--- config.mk ---
export PLATFORM = asap7
export DESIGN_NAME = bsg_cache_nb_dma_to_wormhole
export DESIGN_NICKNAME = d
export VERILOG_FILES = /design/src/rtl/bsg_cache_nb_dma_to_wormhole.sv
export SDC_FILE = /design/constraint.sdc
export NUM_CORES = 1
export LEC_CHECK = 0
export BUFFER_PORTS_ARGS = -buffer_cell BUFx3_ASAP7_75t_R
export CAP_MARGIN = 20
export CORE_MARGIN = 1
export CORE_UTILIZATION = 43
export CORNER = TC
export CTS_CLUSTER_SIZE = 30
export DETAILED_ROUTE_END_ITERATION = 16
export HOLD_SLACK_MARGIN = 3.0
export PLACE_DENSITY = 0.87
export SYNTH_ARGS = -nofsm -noshare
export SYNTH_HDL_FRONTEND = slang
export SYNTH_SLANG_ARGS = --single-unit
--- constraint.sdc ---
# times in ps, capacitances in fF
create_clock -name clk_i -period 330 [get_ports clk_i]
set_input_delay 33 -clock clk_i [delete_from_list [all_inputs] [get_ports clk_i]]
set_output_delay 33 -clock clk_i [all_outputs]
set_load 2 [all_outputs]
--- src/rtl/bsg_cache_nb_dma_to_wormhole.sv ---
// Cache-side bridge: serializes bsg_cache_nb DMA packets (plus evict data) onto a wormhole link
// and returns inbound fill data to the cache tagged with the fill header's mshr_id.
module bsg_cache_nb_dma_to_wormhole
  #(parameter int dma_addr_width_p  = 32
   ,parameter int dma_burst_len_p   = 8
   ,parameter int dma_mask_width_p  = 8
   ,parameter int vcache_mshr_els_p = 4
   ,parameter int wh_flit_width_p   = 64
   ,parameter int wh_cid_width_p    = 2
   ,parameter int wh_len_width_p    = 4
   ,parameter int wh_cord_width_p   = 8
   ,localparam int lg_vcache_mshr_els_lp = (vcache_mshr_els_p > 1) ? $clog2(vcache_mshr_els_p) : 1
   ,localparam int dma_pkt_width_lp = 1 + dma_addr_width_p + dma_mask_width_p + lg_vcache_mshr_els_lp
   ,localparam int wh_link_sif_width_lp = wh_flit_width_p + 2
   )
  (input  logic                             clk_i
   ,input  logic                            reset_i
   ,input  logic [dma_pkt_width_lp-1:0]     dma_pkt_i
   ,input  logic                            dma_pkt_v_i
   ,output logic                            dma_pkt_yumi_o
   ,input  logic [wh_flit_width_p-1:0]      dma_data_i
   ,input  logic                            dma_data_v_i
   ,output logic                            dma_data_yumi_o
   ,output logic [wh_flit_width_p-1:0]      dma_data_o
   ,output logic [lg_vcache_mshr_els_lp-1:0] dma_data_mshr_id_o
   ,output logic                            dma_data_v_o
   ,input  logic                            dma_data_ready_and_i
   ,input  logic [wh_cord_width_p-1:0]      my_wh_cord_i
   ,input  logic [wh_cid_width_p-1:0]       my_wh_cid_i
   ,input  logic [wh_cord_width_p-1:0]      dest_wh_cord_i
   ,input  logic [wh_cid_width_p-1:0]       dest_wh_cid_i
   ,input  logic [wh_link_sif_width_lp-1:0] wh_link_sif_i
   ,output logic [wh_link_sif_width_lp-1:0] wh_link_sif_o
   );

   localparam int lg_burst_lp     = (dma_burst_len_p > 1) ? $clog2(dma_burst_len_p) : 1;
   // Header layout, LSB first: cord, len, cid, src_cord, src_cid, opcode, mshr_id, unused.
   localparam int len_off_lp      = wh_cord_width_p;
   localparam int cid_off_lp      = len_off_lp + wh_len_width_p;
   localparam int src_cord_off_lp = cid_off_lp + wh_cid_width_p;
   localparam int src_cid_off_lp  = src_cord_off_lp + wh_cord_width_p;
   localparam int op_off_lp       = src_cid_off_lp + wh_cid_width_p;
   localparam int mshr_off_lp     = op_off_lp + 2;
   localparam int hdr_used_lp     = mshr_off_lp + lg_vcache_mshr_els_lp;
   localparam logic [lg_burst_lp-1:0] last_beat_lp = lg_burst_lp'(dma_burst_len_p - 1);

   if (wh_flit_width_p < dma_addr_width_p || wh_flit_width_p < dma_mask_width_p) begin : g_err_flit
      $error("wh_flit_width_p must cover dma address and mask widths");
   end
   if (wh_len_width_p < $clog2(dma_burst_len_p + 3)) begin : g_err_len
      $error("wh_len_width_p too narrow for dma_burst_len_p+2");
   end
   if (hdr_used_lp > wh_flit_width_p) begin : g_err_hdr
      $error("header fields do not fit in one flit");
   end

   typedef enum logic [2:0] {S_IDLE, S_HEADER, S_ADDR, S_MASK, S_DATA} send_state_e;
   typedef enum logic {R_HEADER, R_DATA} recv_state_e;
   typedef enum logic [1:0] {OP_READ, OP_WRITE_NON_MASKED, OP_WRITE_MASKED} wh_op_e;

   // Link unpack: {v, data, then_ready_rev} in, {v, data, ready_and_rev} out.
   logic                       in_v, then_ready_rev;
   logic [wh_flit_width_p-1:0] in_data;
   assign in_v           = wh_link_sif_i[wh_flit_width_p+1];
   assign in_data        = wh_link_sif_i[wh_flit_width_p:1];
   assign then_ready_rev = wh_link_sif_i[0];

   logic                              pkt_wnr;
   logic [dma_addr_width_p-1:0]       pkt_addr;
   logic [dma_mask_width_p-1:0]       pkt_mask;
   logic [lg_vcache_mshr_els_lp-1:0]  pkt_mshr;
   assign pkt_wnr  = dma_pkt_i[dma_pkt_width_lp-1];
   assign pkt_addr = dma_pkt_i[lg_vcache_mshr_els_lp+dma_mask_width_p +: dma_addr_width_p];
   assign pkt_mask = dma_pkt_i[lg_vcache_mshr_els_lp +: dma_mask_width_p];
   assign pkt_mshr = dma_pkt_i[0 +: lg_vcache_mshr_els_lp];

   send_state_e                      send_state_r, send_state_n;
   logic [lg_burst_lp-1:0]           send_cnt_r, send_cnt_n;
   wh_op_e                           op_r;
   logic [dma_addr_width_p-1:0]      addr_r;
   logic [dma_mask_width_p-1:0]      mask_r;
   logic [lg_vcache_mshr_els_lp-1:0] pkt_mshr_id_r;
   logic                             send_v, pkt_yumi, data_yumi;
   logic [wh_flit_width_p-1:0]       send_data, header;
   logic [wh_len_width_p-1:0]        hdr_len;

   always_comb begin
      unique case (op_r)
         OP_READ:             hdr_len = wh_len_width_p'(1);
         OP_WRITE_NON_MASKED: hdr_len = wh_len_width_p'(1 + dma_burst_len_p);
         default:             hdr_len = wh_len_width_p'(2 + dma_burst_len_p);
      endcase
      header = '0;
      header[0 +: wh_cord_width_p]                   = dest_wh_cord_i;
      header[len_off_lp +: wh_len_width_p]           = hdr_len;
      header[cid_off_lp +: wh_cid_width_p]           = dest_wh_cid_i;
      header[src_cord_off_lp +: wh_cord_width_p]     = my_wh_cord_i;
      header[src_cid_off_lp +: wh_cid_width_p]       = my_wh_cid_i;
      header[op_off_lp +: 2]                         = op_r;
      header[mshr_off_lp +: lg_vcache_mshr_els_lp]   = pkt_mshr_id_r;
   end

   always_comb begin
      send_state_n = send_state_r;
      send_cnt_n   = send_cnt_r;
      send_v       = 1'b0;
      send_data    = '0;
      pkt_yumi     = 1'b0;
      data_yumi    = 1'b0;
      unique case (send_state_r)
         S_IDLE: begin
            pkt_yumi = dma_pkt_v_i;
            if (dma_pkt_v_i) send_state_n = S_HEADER;
         end
         S_HEADER: begin
            send_v    = 1'b1;
            send_data = header;
            if (then_ready_rev) send_state_n = S_ADDR;
         end
         S_ADDR: begin
            send_v    = 1'b1;
            send_data = wh_flit_width_p'(addr_r);
            if (then_ready_rev) begin
               unique case (op_r)
                  OP_READ:         send_state_n = S_IDLE;
                  OP_WRITE_MASKED: send_state_n = S_MASK;
                  default:         send_state_n = S_DATA;
               endcase
            end
         end
         S_MASK: begin
            send_v    = 1'b1;
            send_data = wh_flit_width_p'(mask_r);
            if (then_ready_rev) send_state_n = S_DATA;
         end
         S_DATA: begin
            send_v    = dma_data_v_i;
            send_data = dma_data_i;
            data_yumi = then_ready_rev & dma_data_v_i;
            if (data_yumi) begin
               if (send_cnt_r == last_beat_lp) begin
                  send_cnt_n   = '0;
                  send_state_n = S_IDLE;
               end else begin
                  send_cnt_n = send_cnt_r + 1'b1;
               end
            end
         end
         default: send_state_n = S_IDLE;
      endcase
   end

   always_ff @(posedge clk_i or posedge reset_i) begin
      if (reset_i) begin
         send_state_r  <= S_IDLE;
         send_cnt_r    <= '0;
         op_r          <= OP_READ;
         addr_r        <= '0;
         mask_r        <= '0;
         pkt_mshr_id_r <= '0;
      end else begin
         send_state_r <= send_state_n;
         send_cnt_r   <= send_cnt_n;
         if (pkt_yumi) begin
            op_r          <= !pkt_wnr ? OP_READ : ((&pkt_mask) ? OP_WRITE_NON_MASKED : OP_WRITE_MASKED);
            addr_r        <= pkt_addr;
            mask_r        <= pkt_mask;
            pkt_mshr_id_r <= pkt_mshr;
         end
      end
   end

   recv_state_e                      recv_state_r, recv_state_n;
   logic [lg_burst_lp-1:0]           recv_cnt_r, recv_cnt_n;
   logic [lg_vcache_mshr_els_lp-1:0] mshr_id_r;
   logic                             recv_ready, fill_v;
   logic [wh_len_width_p-1:0]        in_hdr_len;
   assign in_hdr_len = in_data[len_off_lp +: wh_len_width_p];

   always_comb begin
      recv_state_n = recv_state_r;
      recv_cnt_n   = recv_cnt_r;
      recv_ready   = 1'b0;
      fill_v       = 1'b0;
      unique case (recv_state_r)
         R_HEADER: begin
            recv_ready = 1'b1;
            if (in_v) recv_state_n = R_DATA;
         end
         R_DATA: begin
            fill_v     = in_v;
            recv_ready = dma_data_ready_and_i;
            if (in_v & dma_data_ready_and_i) begin
               if (recv_cnt_r == last_beat_lp) begin
                  recv_cnt_n   = '0;
                  recv_state_n = R_HEADER;
               end else begin
                  recv_cnt_n = recv_cnt_r + 1'b1;
               end
            end
         end
         default: recv_state_n = R_HEADER;
      endcase
   end

   always_ff @(posedge clk_i or posedge reset_i) begin
      if (reset_i) begin
         recv_state_r <= R_HEADER;
         recv_cnt_r   <= '0;
         mshr_id_r    <= '0;
      end else begin
         recv_state_r <= recv_state_n;
         recv_cnt_r   <= recv_cnt_n;
         if (recv_state_r == R_HEADER && in_v)
            mshr_id_r <= in_data[mshr_off_lp +: lg_vcache_mshr_els_lp];
      end
   end

`ifndef SYNTHESIS
   always_ff @(posedge clk_i) begin
      if (!reset_i && recv_state_r == R_HEADER && in_v)
         assert (in_hdr_len == wh_len_width_p'(dma_burst_len_p))
            else $error("fill header len %0d, expected %0d", in_hdr_len, dma_burst_len_p);
   end
`endif

   // Handshake outputs are forced low while reset is asserted, independent of state.
   assign dma_pkt_yumi_o     = pkt_yumi & ~reset_i;
   assign dma_data_yumi_o    = data_yumi & ~reset_i;
   assign dma_data_v_o       = fill_v & ~reset_i;
   assign dma_data_o         = in_data;
   assign dma_data_mshr_id_o = mshr_id_r;
   assign wh_link_sif_o      = {send_v & ~reset_i, send_data, recv_ready & ~reset_i};

endmodule

==> results.toml, run 1 <==
[power]
seqPwrFrac = 0.286
internal_power_w = 0.000889
switching_share = 0.361
finalPower_w = 0.00139
power_density_mw_per_mm2 = 17600
p_clk_frac = 0.072
ir_drop_uv = 5550
switching_power_w = 0.000503
p_leak_nw = 68.9
combPwrFrac = 0.642

[grt]
overflow = 0
grtUsageTotal = 0.106
grt_pass1_vias = 4811
grt_pass1_wl_um = 2430
grt_max_degree = 38

[floorplanning]
boundaryPins = 333
fp.dieW_um = 13.4
row_count = 41
core_um2 = 126
die_h_um = 13.4
die-area_um2 = 179
start_util = 0.443

[setup_path]
slowest_stage = "DFFASRHQNx1"
path_common_cell = "BUFx3"
worstSetupStartpointType = "flip-flop"
path_cells = "BUFx6f -> BUFx3 -> NAND2x1 -> OA211x2 -> AO221x1 -> BUFx3"
max_stage_delay_ps = 82
worstPathArrival_ps = 293
required_ps = 297
critPathKind = "reg2out"
critPathMaxFanout = 7
critPathTopFamily = "flip-flops"
cp-end-kind = "primary output"
critPathBufInv = 3
regToRegSetupSlack_ps = 76

[place]
portBuffers = 208
gp_congestion = 0.589
dp_hpwl_um = 1230
pre_cts_ws_ps = 43.6

[sta]
holdWs_ps = 4.68
final.min_clock_period_ps = 326
rsz0062_at_grt = "yes"
period_share = 0.988
drv_slew = 0
relSlewSlack = 0.633
clock_skew_ps = 5.89
fin_ws_ps = 3.97
setup_viol = 0
hold_violations = 0
fmax_mhz = 3070
worst_pin_slew_ps = 117

[synth]
synth_cell_types = 33
synthCells = 434
synth_warnings = 1
yosysSeqAreaShare = 0.381
avgSynthCellArea_um2 = 0.128
ys_ff_latch = 56
synth_area_um2 = 55.7

[clock_network]
cts.clk_slew.worst_paths_ps = 34
cts.sinks = 56
cts_made_buffers = 5
clockBufferDepth = 2
cts-root-buf = "BUFx4"
h-tree-depth = 2
cts_tree = "built"
clk_latency_ps = 62

[layout]
nFillCells = 594
multi_input_area_um2 = 25.2
fin_nets = 893
antennaDiodeCount = 0
layout_common_cells = "BUFx3 (223), BUFx2 (59), DFFASRHQNx1 (56), TIEHIx1 (56), OA21x2 (49)"
layout_commonest_cell = "BUFx3"
regArea_um2 = 21.2
layout-drive-gt1-share = 0.631
area_growth_syn_to_layout_pct = 42.1
utilization = 0.630

[detailed_routing]
finalWirelength_um = 1680
vias = 5052
ant_nets = 0
first_pass_iters = 6
drc = 0
viasPerCell = 6.49
post_drt_wl_per_cell_um = 2.15
drt-initial-drc-count = 79

[hold_path]
hold_path_class = "in2reg"

[status]
status = "completed"

[flow_run]
max-cap-violations = 0
==> worst reg2reg max path: stages, from the launching register on <==
cell         delay (ps)
DFFASRHQNx1          82
BUFx6f               31
AND4x1               36
BUFx3                37
OR2x2                29
OA21x2               22
==> through the flow <==
step / instance area, um^2 / cells / setup TNS, ps
6_report: 79.1 / 778 / 0
3_3_place_gp: 72.3 / 699 / 0
4_1_cts: 77.3 / 761 / 0
3_5_place_dp: 72.3 / 699 / 0
2_1_floorplan: 58.1 / 489 / 0
5_1_grt: 79.1 / 778 / -14.4
==> routing by layer <==
metal	up-vias	routed length, um	global-route usage
M2	2529	529	0.213
M3	470	754	0.207
M1	1845	-	-
M6	0	5	0.00421
M7	-	0	0
M4	188	247	0.0457
M5	20	138	0.0559
==> power by group through the flow <==
stage	Combinational (W)	Clock [W]	Sequential (W)
after floorplan	0.000651	0	0.000396
after global placement	0.000809	0	0.000406
after detailed placement	0.000819	0	0.000407
after CTS	0.000859	0.000102	0.000397
after global routing	0.000933	0.000107	0.000402
final	0.000894	0.000101	0.000397
==> worst paths after layout <==
| kind | from | end | cells after the start |
|---|---|---|---|
| max | send_state_r[0]$_DFFE_PP0P_ | wh_link_sif_o[6] | 6 |
| min | dma_pkt_i[22] | addr_r[12]$_DFFE_PP0P_ | 3 |
| max reg2reg | send_state_r[0]$_DFFE_PP0P_ | addr_r[18]$_DFFE_PP0P_ | 5 |
| min reg2reg | op_r[1]$_DFFE_PP0P_ | op_r[1]$_DFFE_PP0P_ | 1 |
| max in group asynchronous | reset_i | addr_r[10]$_DFFE_PP0P_ | 4 |
| min in group asynchronous | reset_i | mask_r[5]$_DFFE_PP0P_ | 3 |
==> flip-flops by register name, indices dropped and copies added (netlist names) <==
signal and count:
addr_r 32, recv_state_r 1, dma_data_mshr_id_o 2, mask_r 8, op_r 2, pkt_mshr_id_r 2
send_cnt_r 3, recv_cnt_r 3, send_state_r 3
==> Yosys cell counts <==
master / count / area [um^2]
OAI22x1: 1 / 0.146
BUFx6f: 7 / 1.02
AND2x2: 38 / 3.32
NOR2x1: 6 / 0.525
NAND3x1: 1 / 0.160
AND5x1: 1 / 0.117
TIEHIx1: 1 / 0.0437
AO22x1: 37 / 4.86
OAI21x1: 1 / 0.117
AND3x1: 4 / 0.350
INVx1: 43 / 1.88
XNOR2x2: 1 / 0.160
OR4x1: 2 / 0.204
OR2x2: 35 / 3.06
BUFx12f: 1 / 0.262
AND4x1: 4 / 0.408
BUFx2: 76 / 5.54
OA21x2: 49 / 5.00
OR3x1: 3 / 0.262
DFFASRHQNx1: 56 / 21.2
BUFx4f: 1 / 0.117
AND2x4: 1 / 0.146
AO221x1: 4 / 0.583
AO21x1: 11 / 0.962
OA211x2: 4 / 0.467
BUFx3: 8 / 0.700
INVx2: 1 / 0.0583
AO32x1: 11 / 1.28
NAND2x2: 1 / 0.146
NAND2x1: 19 / 1.66
OA22x2: 1 / 0.146
XOR2x2: 4 / 0.642
INVx3: 1 / 0.0729
==> what timing repair did <==
item                                    in CTS  in global routing
pin swaps                                    0                  1
setup buffers                                5                  5
resized for setup                            9                  5
cloned                                       1                  2
endpoints found under the hold margin       68                 10
endpoints found under the setup margin      62                 39
hold buffers                                48                 10
==> final cells by class <==
type,count,area share
clock buffers,5,0.00645
multi-input cells,241,0.319
clock inverters,3,0.00350
flip-flops and latches,56,0.268
repair buffers,290,0.316
tie cells,56,0.0310
inverters,45,0.0256
well taps,82,0.0302
==> cells by family after synthesis <==
| kind of cell | after synthesis | synth area share |
|---|---|---|
| DFF | 56 | 0.381 |
| xor gates and xnor gates | 5 | 0.0144 |
| and+or+nand+nor | 115 | 0.186 |
| buffers and inverters | 138 | 0.173 |
| AOI/OAI and AO/OA | 119 | 0.244 |
| other | 1 | 0.000786 |
(Power assumes the default switching activity.)
==> run 2, diff against run 1 <==
--- a/config.mk
+++ b/config.mk
@@ -7,13 +7,16 @@
 export LEC_CHECK = 0
 export BUFFER_PORTS_ARGS = -buffer_cell BUFx3_ASAP7_75t_R
 export CAP_MARGIN = 20
+export CELL_PAD_IN_SITES_DETAIL_PLACEMENT = 1
+export CELL_PAD_IN_SITES_GLOBAL_PLACEMENT = 1
 export CORE_MARGIN = 1
-export CORE_UTILIZATION = 43
+export CORE_UTILIZATION = 30
 export CORNER = TC
 export CTS_CLUSTER_SIZE = 30
 export DETAILED_ROUTE_END_ITERATION = 16
 export HOLD_SLACK_MARGIN = 3.0
-export PLACE_DENSITY = 0.87
+export PLACE_DENSITY = 0.86
+export SKIP_LAST_GASP = 1
 export SYNTH_ARGS = -nofsm -noshare
 export SYNTH_HDL_FRONTEND = slang
 export SYNTH_SLANG_ARGS = --single-unit
==> results.toml, run 2 (synthesis gave the netlist of run 1 again) <==
[status]
status = "finished with violations"
violations = "negative setup slack"

[sta]
setup_viol = 5
relSlewSlack = 0.572
holdWs_ps = 6.25
clock_skew_ps = 4.41
period_share = 1.01
fin_ws_ps = -1.90
hold_violations = 0
worst_pin_slew_ps = 137
fmax_mhz = 3010
final.min_clock_period_ps = 332
drv_slew = 0
rsz0062_at_grt = "yes"

[place]
dp_hpwl_um = 1340
dp_cells = 716
portBuffers = 208
gp_congestion = 0.565

[setup_path]
slowest_stage = "DFFASRHQNx1"
path_common_cell = "BUFx3"
required_ps = 297
worst-path-stages = 7
max_stage_delay_ps = 71
cp-end-kind = "primary output"
path_cells = "BUFx3 -> BUFx6f -> INVx6 -> AND2x6 -> OA211x2 -> AO221x1 -> BUFx3"
critPathKind = "reg2out"
critPathTopFamily = "buffers and inverters"
rr_worst_depth = 8
worstPathArrival_ps = 299
worstSetupStartpointType = "flip-flop"
critPathBufInv = 4
critPathMaxFanout = 6

[layout]
layout_common_cells = "BUFx3 (223), BUFx2 (90), DFFASRHQNx1 (56), TIEHIx1 (56), OA21x2 (49)"
antennaDiodeCount = 0
fin_cells = 836
layout-drive-gt1-share = 0.656
utilization = 0.457
top_regs = "addr_r x32, mask_r x8"
top_register = "addr_r"
area_growth_syn_to_layout_pct = 50.1
fin_nets = 933
largest_reg_flops = 32
layout_commonest_cell = "BUFx3"

[grt]
overflow = 0
grt_pass1_vias = 5099
grt_pass1_wl_um = 2810
grt_max_degree = 40
grtUsageTotal = 0.0918

[floorplanning]
core_um2 = 183
boundaryPins = 333
start_util = 0.304
fp.dieW_um = 15.6
die_h_um = 15.6
die-area_um2 = 244
row_count = 50

[power]
ir_drop_uv = 4030
finalPower_w = 0.00146
switching_power_w = 0.000531
p_clk_frac = 0.075
p_leak_nw = 74.4
internal_power_w = 0.000925
seqPwrFrac = 0.274
switching_share = 0.365
combPwrFrac = 0.651
power_density_mw_per_mm2 = 17400

[detailed_routing]
first_pass_iters = 2
finalWirelength_um = 2000
drc = 0
viasPerCell = 6.31
ant_nets = 0
drt-initial-drc-count = 88
post_drt_wl_per_cell_um = 2.39
vias = 5278

[clock_network]
cts.clk_slew.worst_paths_ps = 32
cts_tree = "built"
cts-root-buf = "BUFx4"
cts_made_buffers = 5
clk_latency_ps = 62
clockBufferDepth = 2
h-tree-depth = 2
cts.sinks = 56

[hold_path]
hold_path_class = "in2reg"
holdPathStages = 3

[flow_run]
max-cap-violations = 0
-- run 2: cell count changes in the layout (fill, tap and decap cells not counted), moves of 2 or more --
cell    before  now
AO22x2       0    2
AND3x4       0    2
AND2x6       1    3
INVx4        2    0
AO22x1      37   35
BUFx6f       7   12
BUFx2       59   90
-- run 2: final cells by class --
class                   instances  area (um^2)
fillers                      1264         99.4
repair buffers                326         27.9
multi-input cells             245         26.1
flip-flops and latches         56         21.2
well taps                     100         2.92
tie cells                      56         2.45
inverters                      45         2.07
clock buffers                   6        0.685
clock inverters                 2        0.175
-- run 2: power groups by stage --
| stage | Combinational [W] | Clock (W) | Sequential (W) |
|---|---|---|---|
| floorplan | 0.000651 | 0 | 0.000396 |
| global placement | 0.000813 | 0 | 0.000409 |
| detailed placement | 0.000826 | 0 | 0.000411 |
| CTS | 0.000913 | 0.000111 | 0.000399 |
| global route | 0.000990 | 0.000117 | 0.000403 |
| finish | 0.000947 | 0.000110 | 0.000399 |
-- run 2: path summary, 6_finish.rpt --
check	slack, ps	endpoint	startpoint
setup / recovery	-2	wh_link_sif_o[1]	send_state_r[1]$_DFFE_PP0P_
max in group asynchronous	198	dma_data_mshr_id_o[0]$_DFFE_PP0P_	reset_i
hold / removal	6	addr_r[29]$_DFFE_PP0P_	dma_pkt_i[39]
min in group asynchronous	10	addr_r[30]$_DFFE_PP0P_	reset_i
hold reg to reg	70	mask_r[6]$_DFFE_PP0P_	mask_r[6]$_DFFE_PP0P_
setup reg to reg	13	pkt_mshr_id_r[0]$_DFFE_PP0P_	send_state_r[0]$_DFFE_PP0P_
-- run 2: what timing repair did --
action,4_1_cts,5_1_grt
pin swaps,1,3
setup buffers,8,7
gates resized for setup,22,12
endpoints found under the setup margin,64,49
hold buffers,57,32
gates cloned,6,3
hold endpoints to repair,72,32
-- run 2: metrics by stage --
stage / worst slack (ps) / cell area [um^2] / setup TNS [ps]
final: -1.90 / 83.5 / -7.01
after global routing: -8.90 / 83.5 / -161
after CTS: -2.23 / 79.7 / -2.60
after detailed placement: 40.6 / 72.7 / 0
after global placement: 46.5 / 72.7 / 0
after floorplan: 26.5 / 58.1 / 0
-- run 2: worst register-to-register path, stage delays in order, from the launching register on --
cell         delay (ps)
DFFASRHQNx1          83
BUFx3                29
BUFx6f               21
AND4x2               42
BUFx3                20
BUFx3                17
BUFx2                38
OR2x2                30
OA21x2               21
-- run 2: metal layers --
layer,wire length (um),vias up,global-route usage
M6,5,0,0.00363
M3,980,374,0.192
M5,108,26,0.0301
M1,-,1929,-
M7,0,-,0
M2,681,2770,0.184
M4,220,179,0.0398
==> run 3, diff against run 2 <==
--- a/config.mk
+++ b/config.mk
@@ -16,7 +16,9 @@
 export DETAILED_ROUTE_END_ITERATION = 16
 export HOLD_SLACK_MARGIN = 3.0
 export PLACE_DENSITY = 0.86
+export SETUP_SLACK_MARGIN = 5.0
 export SKIP_LAST_GASP = 1
+export SLEW_MARGIN = 20
 export SYNTH_ARGS = -nofsm -noshare
 export SYNTH_HDL_FRONTEND = slang
 export SYNTH_SLANG_ARGS = --single-unit
==> results.toml, run 3 (synthesis gave the netlist of run 1 again) <==
[status]
status = "completed"

[layout]
top_register = "addr_r"
antennaDiodeCount = 0
top_regs = "addr_r x32, mask_r x8"
area_growth_syn_to_layout_pct = 50.5
layout_commonest_cell = "BUFx3"
largest_reg_flops = 32
fin_nets = 932
nFillCells = 1256
layout-drive-gt1-share = 0.656
layout_common_cells = "BUFx3 (220), BUFx2 (89), DFFASRHQNx1 (56), TIEHIx1 (56), OA21x2 (49)"
utilization = 0.458

[floorplanning]
die-area_um2 = 244
start_util = 0.304
fp.dieW_um = 15.6
boundaryPins = 333
row_count = 50
core_um2 = 183
die_h_um = 15.6

[grt]
grt_pass1_vias = 5074
grt_pass1_wl_um = 2780
grtUsageTotal = 0.0905
grt_max_degree = 40
overflow = 0

[power]
ir_drop_uv = 4060
seqPwrFrac = 0.271
power_density_mw_per_mm2 = 17500
p_clk_frac = 0.074
internal_power_w = 0.000931
p_leak_nw = 75.0
switching_power_w = 0.000539
switching_share = 0.366
combPwrFrac = 0.655

[detailed_routing]
first_pass_iters = 4
drc = 0
drt-initial-drc-count = 71
vias = 5295
post_drt_wl_per_cell_um = 2.42
ant_nets = 0
viasPerCell = 6.34
finalWirelength_um = 2020

[sta]
hold_violations = 0
fin_ws_ps = 2.14
rsz0062_at_grt = "yes"
clock_skew_ps = 4.47
relSlewSlack = 0.571
fin_setup_tns_ps = 0
drv_slew = 0
period_share = 0.994
setup_viol = 0
worst_pin_slew_ps = 137
fmax_mhz = 3050
final.min_clock_period_ps = 328

[place]
pre_cts_ws_ps = 40.6
dp_hpwl_um = 1340
gp_congestion = 0.565
portBuffers = 208

[setup_path]
max_stage_delay_ps = 74
critPathMaxFanout = 6
path_cells = "BUFx3 -> BUFx6f -> NOR2x1 -> AO21x1 -> AO32x1 -> AO21x1 -> BUFx3"
worstSetupStartpointType = "flip-flop"
cp-end-kind = "primary output"
required_ps = 297
worstPathArrival_ps = 295
critPathKind = "reg2out"
rr_worst_depth = 7
slowest_stage = "DFFASRHQNx1"

[clock_network]
cts-root-buf = "BUFx4"
cts_made_buffers = 5
clk_latency_ps = 62
clockBufferDepth = 2
cts.sinks = 56
cts_tree = "built"
cts.clk_slew.worst_paths_ps = 32
h-tree-depth = 2

[hold_path]
hold_path_class = "in2reg"
holdPathStages = 3

[flow_run]
max-cap-violations = 0
[run 3: cell count changes in the layout (fill, tap and decap cells not counted), sizes merged]
cell	before	now
BUF	332	331
[run 3: timing repair]
action | CTS | global route
setup buffers | 6 | 9
endpoints found under the setup margin | 64 | 50
gates resized for setup | 21 | 17
hold buffers | 57 | 30
pin swaps | 6 | 4
hold endpoints to repair | 72 | 30
cloned | 5 | 5
[run 3: final timing paths]
kind | start | to | slack (ps)
worst min-delay path | dma_pkt_i[3] | mask_r[1]$_DFFE_PP0P_ | 5
worst max register to register | send_state_r[0]$_DFFE_PP0P_ | pkt_mshr_id_r[0]$_DFFE_PP0P_ | 47
max in group asynchronous | reset_i | addr_r[29]$_DFFE_PP0P_ | 202
min in group asynchronous | reset_i | addr_r[30]$_DFFE_PP0P_ | 10
worst max-delay path | send_state_r[1]$_DFFE_PP0P_ | wh_link_sif_o[7] | 2
worst min register to register | op_r[1]$_DFFE_PP0P_ | op_r[1]$_DFFE_PP0P_ | 71
[run 3: critical path, delay by kind of cell, from the launching register on]
kind,cells,cell delay [ps]
DFF,1,74
AOI/OAI and AO/OA,3,77
buffers and inverters,3,69
and+or+nand+nor,1,10
[run 3: per-stage QoR]
step / std cells / instance area, um^2 / hold WS (ps) / total power (W)
after floorplan: 489 / 58.1 / 41.7 / 0.00105
after global placement: 716 / 72.7 / 58.8 / 0.00122
after detailed placement: 716 / 72.7 / 58.9 / 0.00124
after CTS: 791 / 79.4 / 3.33 / 0.00141
after global routing: 835 / 83.8 / 2.60 / 0.00152
final: 835 / 83.8 / 5.24 / 0.00147
[run 3: per-layer routing]
metal | track usage | vias up | wire length, um
M7 | 0 | - | 0
M6 | 0.00363 | 0 | 5
M5 | 0.0311 | 26 | 107
M4 | 0.0394 | 181 | 226
M3 | 0.188 | 371 | 990
M2 | 0.181 | 2790 | 690
M1 | - | 1927 | -
[run 3: cell type report]
class	count	area (um^2)	share of cell area
well taps	100	2.92	0.0348
inverters	45	2.10	0.0251
clock inverters	2	0.175	0.00209
flip-flops and latches	56	21.2	0.253
tie cells	56	2.45	0.0292
clock buffers	6	0.685	0.00818
repair buffers	325	28.0	0.335
multi-input cells	245	26.2	0.312
[run 3: power groups by stage]
stage	registers (W)	clock network [W]	logic (W)
2_1_floorplan	0.000396	0	0.000651
3_3_place_gp	0.000409	0	0.000813
3_5_place_dp	0.000411	0	0.000826
4_1_cts	0.000399	0.000111	0.000900
5_1_grt	0.000403	0.000117	0.00100
6_report	0.000398	0.000109	0.000962
